[config.mk]
export PLATFORM = asap7
export DESIGN_NAME = cam_core
export DESIGN_NICKNAME = d
export VERILOG_FILES = /design/src/rtl/cam_core.sv
export SDC_FILE = /design/constraint.sdc
export NUM_CORES = 1
export LEC_CHECK = 0
export ABC_AREA = 1
export BUFFER_PORTS_ARGS = -buffer_cell BUFx4_ASAP7_75t_R
export CAP_MARGIN = 20
export CORE_MARGIN = 2.5
export CORE_UTILIZATION = 40
export CORNER = BC
export CTS_BUF_LIST = BUFx2_ASAP7_75t_R BUFx4_ASAP7_75t_R BUFx8_ASAP7_75t_R
export DETAILED_ROUTE_END_ITERATION = 6
export PLACE_DENSITY_LB_ADDON = 0.08
export SLEW_MARGIN = 30
export SYNTH_ARGS = -nofsm -noshare
export SYNTH_HDL_FRONTEND = slang
export SYNTH_HIERARCHICAL = 1
export SYNTH_MINIMUM_KEEP_SIZE = 0
export SYNTH_SLANG_ARGS = --single-unit
[constraint.sdc]
# times in ps, capacitances in fF
create_clock -name clk -period 815 [get_ports clk]
set_clock_uncertainty 5 [all_clocks]
set_input_delay 122.25 -clock clk [delete_from_list [all_inputs] [get_ports clk]]
set_output_delay 122.25 -clock clk [all_outputs]
set_load 2 [all_outputs]
[src/rtl/cam_core.sv]
// Small FIFO-replacement CAM: DEPTH entries of WIDTH bits, parallel search on data_in.
// Each entry is its own instance holding data, valid bit and comparator.

module cam_entry #(
    parameter int WIDTH = 8
) (
    input  logic             clk,
    input  logic             rst,
    input  logic             wr,
    input  logic [WIDTH-1:0] wdata,
    input  logic [WIDTH-1:0] key,
    output logic             hit
);
    logic [WIDTH-1:0] mem;
    logic             valid;

    always_ff @(posedge clk or posedge rst) begin
        if (rst) begin
            mem   <= '0;
            valid <= 1'b0;
        end else if (wr) begin
            mem   <= wdata;
            valid <= 1'b1;
        end
    end

    assign hit = valid & (mem == key);
endmodule

module cam_core #(
    parameter int WIDTH = 8,
    parameter int DEPTH = 16
) (
    input  logic             clk,
    input  logic             rst,
    input  logic [WIDTH-1:0] data_in,
    input  logic             wr_en,
    output logic [DEPTH-1:0] match
);
    localparam int PTR_W = $clog2(DEPTH);

    typedef struct packed {
        logic             en;
        logic [WIDTH-1:0] data;
    } wr_req_t;

    wr_req_t            req;
    logic [PTR_W-1:0]   wr_ptr;
    logic               wr_fire;
    logic [DEPTH-1:0]   slot_wr;

    assign req.en   = wr_en;
    assign req.data = data_in;

    // A key already present suppresses the write, so held wr_en stores once.
    assign wr_fire = req.en & ~(|match);

    always_ff @(posedge clk or posedge rst) begin
        if (rst)
            wr_ptr <= '0;
        else if (wr_fire)
            wr_ptr <= wr_ptr + 1'b1;
    end

    for (genvar i = 0; i < DEPTH; i++) begin : g_entry
        assign slot_wr[i] = wr_fire & (wr_ptr == PTR_W'(i));

        cam_entry #(.WIDTH(WIDTH)) u_entry (
            .clk   (clk),
            .rst   (rst),
            .wr    (slot_wr[i]),
            .wdata (req.data),
            .key   (data_in),
            .hit   (match[i])
        );
    end
endmodule

# Word-level counts from Yosys, hierarchy flattened
# Cells that the tools add are included.
totals:
  output_inout_bits: 16
  ff_bits: 148
  input_bits: 11
classes:
  eq_ne: 31
  n_reduce_logical: 2
  n_bitwise: 34
  add_sub_neg: 1
ops:
  columns: ["cell", "n"]
  rows:
  - ["== test 8 bit", 16]
  - ["AND 1 bit", 33]
  - ["== test 4 bit, second input constant", 8]
  - ["== test 4 x 3 -> 1 bit, second input constant", 4]
  - ["OR reduction 16 bit", 1]
  - ["== test 4 x 2 -> 1 bit, second input constant", 2]
  - ["adder 4 x 1 -> 4 bit, second input constant", 1]
  - ["== test 4 x 1 -> 1 bit, second input constant", 1]
  - ["zero test 4 bit", 1]
  - ["inverter 1 bit", 1]

# Longest topological paths before layout
# Gate-level depths: netlist of the first run.
logic_depth:
  word_depth: 6
  mapped_depth: 15
  depth_no_buf: 12

# Cells and area by module
# The synthesis of the first run kept the hierarchy.
modules_own_cells:
  columns: ["module", "n_inst", "area_per_inst_um2", "cells_each"]
  rows:
  - ["cam_entry", 16, 7.727, 51]
  - ["cam_core", 1, 10.308, 82]

# Worst setup path before layout of the first run
# Ideal clock, no wire load.
synth_path:
  path_type: "input to register"
  startpoint: "input port data_in[5]"
  endpoint: "register g_entry[5].u_entry.mem[7]"
  cell_stages: 14
  required_ps: 795.4
  t_arrival_ps: 339.0
  slack_ps: 456.4
  path_cell_list: "XNOR2x2 NOR2x1 NAND2x1 NOR3x1 NOR2x2 NAND2x2 NOR2x2 NAND3x2 BUFx12f NOR3x1 BUFx6f BUFx12f NOR2x2 AO21x2"
synth_between:
  elab_chain_cells: 6
  word_cells_on_any_way: 36
synth_lines:
  columns: ["item", "line", "text"]
  rows:
  - ["start, declared", "36", "input logic [WIDTH-1:0] data_in,"]
  - ["== test 8 bit", "27", "assign hit = valid & (mem == key);"]
  - ["AND 1 bit", "27", null]
  - ["net match[12]", "38", "output logic [DEPTH-1:0] match"]
  - ["OR reduction 16 bit", "56", "assign wr_fire = req.en & ~(|match);"]
  - ["inverter 1 bit", "56", null]
  - ["AND 1 bit", "56", null]
  - ["AND 1 bit", "66", "assign slot_wr[i] = wr_fire & (wr_ptr == PTR_W'(i));"]
  - ["net slot_wr[5]", "50", "logic [DEPTH-1:0] slot_wr;"]
  - ["end signal, assigned", "22", "mem <= wdata;"]
  - ["end, declared", "14", "logic [WIDTH-1:0] mem;"]
# The timed path passes the listed nets, and every way through them passes these cells.
# A chain may end at the register's enable or synchronous reset.

# Worst setup path after layout of the first run
layout_path:
  startpoint: "input port data_in[4]"
  endpoint: "register g_entry[10].u_entry.valid"
layout_between:
  elab_chain_cells: 6
  word_cells_on_any_way: 36
layout_lines:
  columns: ["item", "line", "text"]
  rows:
  - ["== test 8 bit", "27", null]
  - ["AND 1 bit", "27", null]
  - ["OR reduction 16 bit *", "56", null]
  - ["inverter 1 bit *", "56", null]
  - ["AND 1 bit *", "56", null]
  - ["AND 1 bit *", "66", null]
  - ["net slot_wr[10]", "50", null]
  - ["end signal, assigned", "20", "valid <= 1'b0;"]
  - ["end signal, assigned", "23", "valid <= 1'b1;"]
  - ["end, declared", "15", "logic valid;"]
# Mark *: on every way through the listed nets, which the timed path passes. The rest lies on a longest branch.

==> results of run 1 <==
==> power groups by stage <==
| stage | Sequential [uW] | Combinational (uW) | Clock, uW |
|---|---|---|---|
| 2_1_floorplan | 633 | 611 | 0 |
| 3_3_place_gp | 649 | 623 | 0 |
| 3_5_place_dp | 648 | 626 | 0 |
| 4_1_cts | 642 | 628 | 223 |
| 5_1_grt | 652 | 657 | 231 |
| 6_report | 640 | 625 | 218 |
==> kinds of logic (layout without fill, tap and decap cells) <==
logic type	count (synthesis)	count (layout)	share of synthesized area [%]
other cells	17	148	0.555
compound gates	181	181	13.0
buf+inv	76	99	6.50
simple gates	427	427	32.2
xor+xnor	49	49	5.87
flops	148	148	41.9
==> worst max-delay path by stage <==
stage,from,endpoint,cells after the start
CTS,data_in[6],g_entry[10].u_entry/valid,12
floorplan,data_in[5],g_entry[5].u_entry/mem[7],14
finish,data_in[4],g_entry[10].u_entry/valid,12
global placement,data_in[2],g_entry[10].u_entry/valid,12
global route,data_in[6],g_entry[10].u_entry/mem[2],13
detailed placement,data_in[6],g_entry[10].u_entry/valid,12
==> flip-flops by register name (all words and copies together) (netlist names) <==
register / count
g_entry.u_entry/mem: 128
g_entry.u_entry/valid: 16
wr_ptr: 4
==> layout make-up <==
cell class	instances	area share, %
clock inverter	10	0.477
clock buffer	21	2.44
sequential	148	39.1
multi-input combinational	657	47.6
tie	148	4.51
tap	134	2.72
inverter	42	1.28
timing repair buffer	26	1.85
==> cells in the final DEF, fill, tap and decap left out, types with 3 or more instances in the layout <==
| cell type | instances |
|---|---|
| BUFx4 | 27 |
| TIEHIx1 | 148 |
| NOR3x1 | 34 |
| AO21x1 | 112 |
| INVx1 | 42 |
| OR3x1 | 16 |
| OR2x4 | 17 |
| NAND3x1 | 20 |
| NOR2x2 | 19 |
| INVx3 | 3 |
| AND2x2 | 17 |
| XOR2x2 | 33 |
| NAND2x1 | 113 |
| INVx2 | 5 |
| OA21x2 | 16 |
| XNOR2x2 | 16 |
| OAI21x1 | 36 |
| NOR2x1 | 189 |
| BUFx8 | 19 |
| AO21x2 | 16 |
| DFFASRHQNx1 | 148 |
==> metal layers <==
metal / part of all wire (%) / track usage [%] / up-vias
M5: 1.3 / 1.09 / 0
M4: 5.3 / 1.66 / 21
M7: 0 / 0 / -
M2: 46 / 13.5 / 4372
M1: - / - / 2998
M3: 47 / 10.3 / 187
M6: 0 / 0 / 0
==> worst min-delay path: cells and delay by family, from the launching register on <==
family,cells,cell delay (ps)
AOI/OAI and AO/OA,1,13
DFF,1,43
and+or+nand+nor,1,8
==> through the flow <==
| step | cells | power [uW] | util, % |
|---|---|---|---|
| floorplan | 1029 | 1240 | - |
| global placement | 1155 | 1270 | 42.2 |
| detailed placement | 1155 | 1270 | 42.2 |
| CTS | 1186 | 1490 | 43.5 |
| global route | 1186 | 1540 | 43.5 |
| finish | 1186 | 1480 | 43.5 |
==> qor.txt, run 1 <==
Outcome: finished clean
Initial core utilization: 40.6%
Wire per inst: 1.98 microns
Max VDD drop: 2.07 mV
Period minus WS final: 439 ps
WL M3: 1100 microns
Ys Warns: 48
Largest net degree at the start of global routing: 49
Cell family with most CP delay: simple AND/OR/NAND/NOR gates
WHS Endpoint: g_entry[12].u_entry/mem[3]
Tcrit/Tclk final: 53.9%
Clock network power share: 14.7%
Worst path cell trace: BUFx4 > NAND2x1 > NAND2x1 > NOR2x1 > NAND2x1 > NOR3x1 > NOR2x1 > NAND2x1 > NOR2x1 > NAND3x2 > NOR3x1 > OR2x4
Sequential cell area fraction in the yosys report: 41.9%
M4 wire len: 125 microns
Slowest CP cell: NOR3x1
Horiz. Die Dim: 23.3 microns
Clk slew on worst S/H paths: 13 ps
Dominant cell by count in the synthesized netlist: NOR2x1
Slew margin rel.: 50.4%
Final wirelength: 2350 microns
Comb power frac: 42.1%
Die Ht: 23.3 microns
Clock root buffer: BUFx4
Pins Over Slew Limit: 0
RSZ-0062 raised after global routing: no
Site Rows: 67
P&R area growth vs syn: 7.17%
Total clock sinks: 148
Multi-input gate area: 68.4 sq um
Mapped Avg Cell Area: 0.149 sq um
Critical path buffers and inverters: 1
CP max FO: 48
Hold Path Origin: g_entry[12].u_entry/mem[3]
Seq cells post-synth: 148
Commonest cells in the netlist: 189 x NOR2x1, 148 x DFFASRHQNx1, 113 x NAND2x1
Leading area contributor after synthesis: DFFASRHQNx1
Power per Cell Area: 10,300 nW/um^2
Worst Setup End Kind: register
Post-CTS sizing: 0
Synth top area share: 41.9%
Synth Flop Type: DFFASRHQNx1
Post-CTS Hold Buffers: 0
Cell mode on critical path: NAND2x1
Initial DRC Count: 127
Num CTS Buffers: 17
Seq pwr share: 43.1%
Die Area: 543 sq um
Register area: 56.1 sq um
Aggregate global routing overflow: 0
Via/cell ratio: 6.39
Port Buffer Count: 26
Area after DPL: 139 sq um
Setup slack, reg-to-reg: 470 ps
Post-Syn Instances: 898
Place WS: 335 ps
Leak Pwr: 0.0728 uW
Switching power: 544 uW
Post-route ant nets: 0
Setup_tns: 0 ps
Sw Share: 36.7%
Core Region: 330 sq um
Worst hold path type: register to register
Share of layout cells above drive strength 1: 18.3%
Asr flop ratio synth: 100%
Max-cap viol count: 0
Routability cong.: 0.526
Post-CTS setup buffer count: 0
Post-detail-place hpwl: 1490 microns
Synth area leaders: DFFASRHQNx1 42%, NOR2x1 12%, NAND2x1 7.4%, AO21x1 7.3%, NOR3x1 4.1%
Pint: 939 uW
Final #Nets: 1,051
Final hold vios: 0
Final instance area: 144 sq um
Global-route wire length before repair: 3760 microns
Final setup vio count: 0
Residual DRC count: 0
Drt first pass iters: 3
N_diodes: 0
FF-to-FF Start: g_entry[13].u_entry/mem[2]
CP Class: input pin to register
CTS tree: built
Crit Reg-Reg Endpoint: g_entry[10].u_entry/valid
Mapped cell area: 134 sq um
FF-to-FF path depth: 11
H-tree depth: 4
Startpoint Class: input pin
Data required, critical path: 860 ps
Tightest Pin Transition: 159 ps
Final hold slack: 46.3 ps
Critical path data arrival time: 484 ps
Cell depth of the worst hold path: 2
Fin worst setup slack: 376 ps
Synth unique cells: 23
DR vias: 7,578
CTS Buffer Depth: 2
Fill count: 1,684
Wire length on M2: 1090 microns
Vias in the first global route: 6,873
Worst skew pair latency: 60 ps
Largest stage delay, worst path: 70 ps
I/O pin count: 27
Maximum clock frequency: 2280 MHz
GRT Util Overall: 5.44%
Note: power is estimated with default switching activity, not from simulation.
==> run 2, diff against run 1 <==
--- a/config.mk
+++ b/config.mk
@@ -5,7 +5,7 @@
 export SDC_FILE = /design/constraint.sdc
 export NUM_CORES = 1
 export LEC_CHECK = 0
-export ABC_AREA = 1
+export ABC_AREA = 0
 export BUFFER_PORTS_ARGS = -buffer_cell BUFx4_ASAP7_75t_R
 export CAP_MARGIN = 20
 export CORE_MARGIN = 2.5
==> constraint.sdc (replaced) <==
# times in ps, capacitances in fF
create_clock -name clk -period 360 [get_ports clk]
set_clock_uncertainty 5 [all_clocks]
set_input_delay 54 -clock clk [delete_from_list [all_inputs] [get_ports clk]]
set_output_delay 54 -clock clk [all_outputs]
set_load 2 [all_outputs]
==> qor.txt, run 2 <==
DR vias: 6,876 (-9.3%)
Multi-input gate area: 58.7 sq um (-14%)
Maximum clock frequency: 3240 MHz
Horiz. Die Dim: 22.3 microns (-4.5%)
Sequential cell area fraction in the yosys report: 47.1% (+5.2 points)
Commonest cells in the netlist: 148 x DFFASRHQNx1, 144 x NAND2x1, 144 x OA21x2
Routability cong.: 0.524 (-0.38%)
Wire per inst: 2.11 microns (+6.8%)
Worst path cell trace: XOR2x1 > AND4x1 > AND5x2 > OR4x1 > NOR3x1 > AND5x1 > INVx2 > NAND2x1 > OA21x2
Max-cap viol count: 0 (unchanged)
Startpoint Class: register
Fin worst setup slack: 51.6 ps (-324 ps)
Die Area: 495 sq um (-8.8%)
Synth top area share: 47.1% (+5.2 points)
Clock network power share: 17.7% (+3.0 points)
Port Buffer Count: 26 (unchanged)
Critical path buffers and inverters: 1 (unchanged)
Post-route insts no fill: 1,037 (-13%)
Slew margin rel.: 78.3% (+28 points)
Worst hold path type: input pin to async pin
Setup_tns: 0 ps (unchanged)
WL M3: 1060 microns (-3.4%)
Clk slew on worst S/H paths: 13 ps (about the same)
Post-CTS Hold Buffers: 0 (unchanged)
Aggregate global routing overflow: 0 (unchanged)
Sw Share: 31.6% (-5.1 points)
H-tree depth: 4 (unchanged)
Number of flip-flops in the largest register: 128 (unchanged)
Power per Cell Area: 21,600 nW/um^2 (+110%)
Slowest CP cell: DFFASRHQNx1
Share of layout cells above drive strength 1: 35.3% (+17 points)
Tcrit/Tclk final: 85.7%
Switching power: 940 uW (+73%)
Site Rows: 63 (-6.0%)
CTS Buffer Depth: 2 (unchanged)
Mapped Avg Cell Area: 0.168 sq um (+12%)
Final #Nets: 909 (-14%)
N_diodes: 0 (unchanged)
Residual DRC count: 0 (unchanged)
Global-route wire length before repair: 3470 microns (-7.7%)
Post-CTS setup buffer count: 0 (unchanged)
I/O pin count: 27 (unchanged)
Initial core utilization: 40.8% (+0.21 points)
Ys Warns: 48 (unchanged)
Synth unique cells: 23 (unchanged)
Critical path data arrival time: 348 ps (-136 ps)
Worst skew pair latency: 59 ps (about the same)
Largest stage delay, worst path: 49 ps (-21 ps)
CP max FO: 17 (-65%)
Total clock sinks: 148 (unchanged)
Seq pwr share: 43.7% (+0.6 points)
M4 wire len: 123 microns (-1.6%)
CTS tree: built
Place WS: 6.25 ps (-329 ps)
Comb power frac: 38.6% (-3.5 points)
Vias in the first global route: 6,314 (-8.1%)
Largest register by flop count: g_entry.u_entry/mem
Mapped cell area: 119 sq um (-11%)
Asr flop ratio synth: 100% (unchanged)
Seq cells post-synth: 148 (unchanged)
Period minus WS final: 308 ps
Placed instance count: 1,005 (-13%)
FF-to-FF Start: g_entry[12].u_entry/mem[5]
Worst Setup End Kind: register
Dominant cell by count in the synthesized netlist: DFFASRHQNx1
Cell family with most CP delay: simple AND/OR/NAND/NOR gates
Data required, critical path: 399 ps (-461 ps)
Outcome: finished clean
Die Ht: 22.3 microns (-4.5%)
Layout Utilization: 47.1% (+3.7 points)
Pint: 2040 uW (+120%)
Crit Reg-Reg Endpoint: g_entry[1].u_entry/mem[2]
Synth Flop Type: DFFASRHQNx1
Top flop regs: g_entry.u_entry/mem (128), g_entry.u_entry/valid (16), wr_ptr (4)
Via/cell ratio: 6.63 (+3.8%)
Num CTS Buffers: 17 (unchanged)
Initial DRC Count: 134 (+5.5%)
Post-detail-place hpwl: 1570 microns (+5.3%)
Final wirelength: 2190 microns (-6.6%)
Wire length on M2: 958 microns (-12%)
Post-Syn Instances: 711 (-21%)
Post-route ant nets: 0 (unchanged)
Register area: 56.1 sq um (unchanged)
Pins Over Slew Limit: 0 (unchanged)
Leading area contributor after synthesis: DFFASRHQNx1
Final setup vio count: 0 (unchanged)
Setup slack, reg-to-reg: 52 ps (-418 ps)
Fill count: 1,422 (-16%)
Leak Pwr: 0.0776 uW (+6.6%)
Most frequent cells in the layout: 148 x DFFASRHQNx1, 148 x TIEHIx1, 144 x NAND2x1, 144 x OA21x2, 64 x XOR2x1
RSZ-0062 raised after global routing: no
Max VDD drop: 4.89 mV (+140%)
Clock root buffer: BUFx4
Post-CTS sizing: 0 (unchanged)
Final hold vios: 0 (unchanged)
Tightest Pin Transition: 69.5 ps (-89.2 ps)
FF-to-FF path depth: 9 (-2)
P&R area growth vs syn: 15.6%
Core Region: 292 sq um (-12%)
Drt first pass iters: 4 (+1)
Synth area leaders: DFFASRHQNx1 47%, OA21x2 12%, NAND2x1 11%, XOR2x1 9.4%, XOR2x2 6.7%
Largest net degree at the start of global routing: 28 (-43%)
CP Class: register to register
GRT Util Overall: 5.40% (-0.038 points)
==> run 2: cell families (layout without fill, tap and decap cells) <==
logic type	after synthesis	after routing	synth area share [%]
AOI/OAI and AO/OA	160	160	13.9
xor gates and xnor gates	116	116	16.4
buffers and inverters	57	126	3.00
DFF	148	148	47.1
other	17	148	0.624
and+or+nand+nor	213	213	19.0
==> run 2: layout make-up <==
type,count,share of cell area (%)
Clock buffer,24,2.92
Sequential cell,148,40.7
Timing Repair Buffer,58,4.60
Inverter,36,1.31
Multi-Input combinational cell,489,42.6
Tap cell,126,2.67
Clock inverter,8,0.413
Tie cell,148,4.70
==> run 2: through the flow <==
stage	hold WS, ps	total power [uW]	instance area (sq um)
2_1_floorplan	30.7	2350	125
3_3_place_gp	31.9	2450	133
3_5_place_dp	32.3	2470	133
4_1_cts	10.8	3000	138
5_1_grt	13.0	3080	138
6_report	12.7	2980	138
==> run 2: per-layer routing <==
metal	up-vias	global-route usage [%]	share of wire, %
M1	2490	-	-
M2	4109	13.1	44
M3	242	10.3	49
M4	35	1.47	5.6
M5	0	1.43	2.1
M6	0	0	0
M7	-	0	0
==> run 2: worst max-delay path by stage <==
stage | endpoint | cells past startpoint | slack, ps | from
2_1_floorplan | g_entry[1].u_entry/mem[7] | 12 | 59 | data_in[0]
3_3_place_gp | g_entry[4].u_entry/mem[4] | 11 | 8 | data_in[7]
3_5_place_dp | g_entry[4].u_entry/mem[5] | 11 | 6 | data_in[7]
4_1_cts | g_entry[4].u_entry/mem[5] | 9 | 54 | g_entry[12].u_entry/mem[5]
5_1_grt | g_entry[4].u_entry/mem[6] | 9 | 44 | g_entry[12].u_entry/mem[5]
6_report | g_entry[1].u_entry/mem[2] | 9 | 52 | g_entry[12].u_entry/mem[5]
==> run 2: power by group through the flow <==
stage | registers, uW | clock network, uW | logic (uW)
global route | 1320 | 558 | 1200
finish | 1300 | 528 | 1150
CTS | 1300 | 539 | 1150
floorplan | 1280 | 0 | 1070
detailed placement | 1320 | 0 | 1150
global placement | 1310 | 0 | 1140
==> run 2: worst reg2reg max path: cells and delay by family, from the launching register on <==
family / cells / stage delay (ps)
xor gates and xnor gates: 1 / 22
AOI/OAI and AO/OA: 1 / 18
and+or+nand+nor: 6 / 177
DFF: 1 / 49
buffers and inverters: 1 / 24
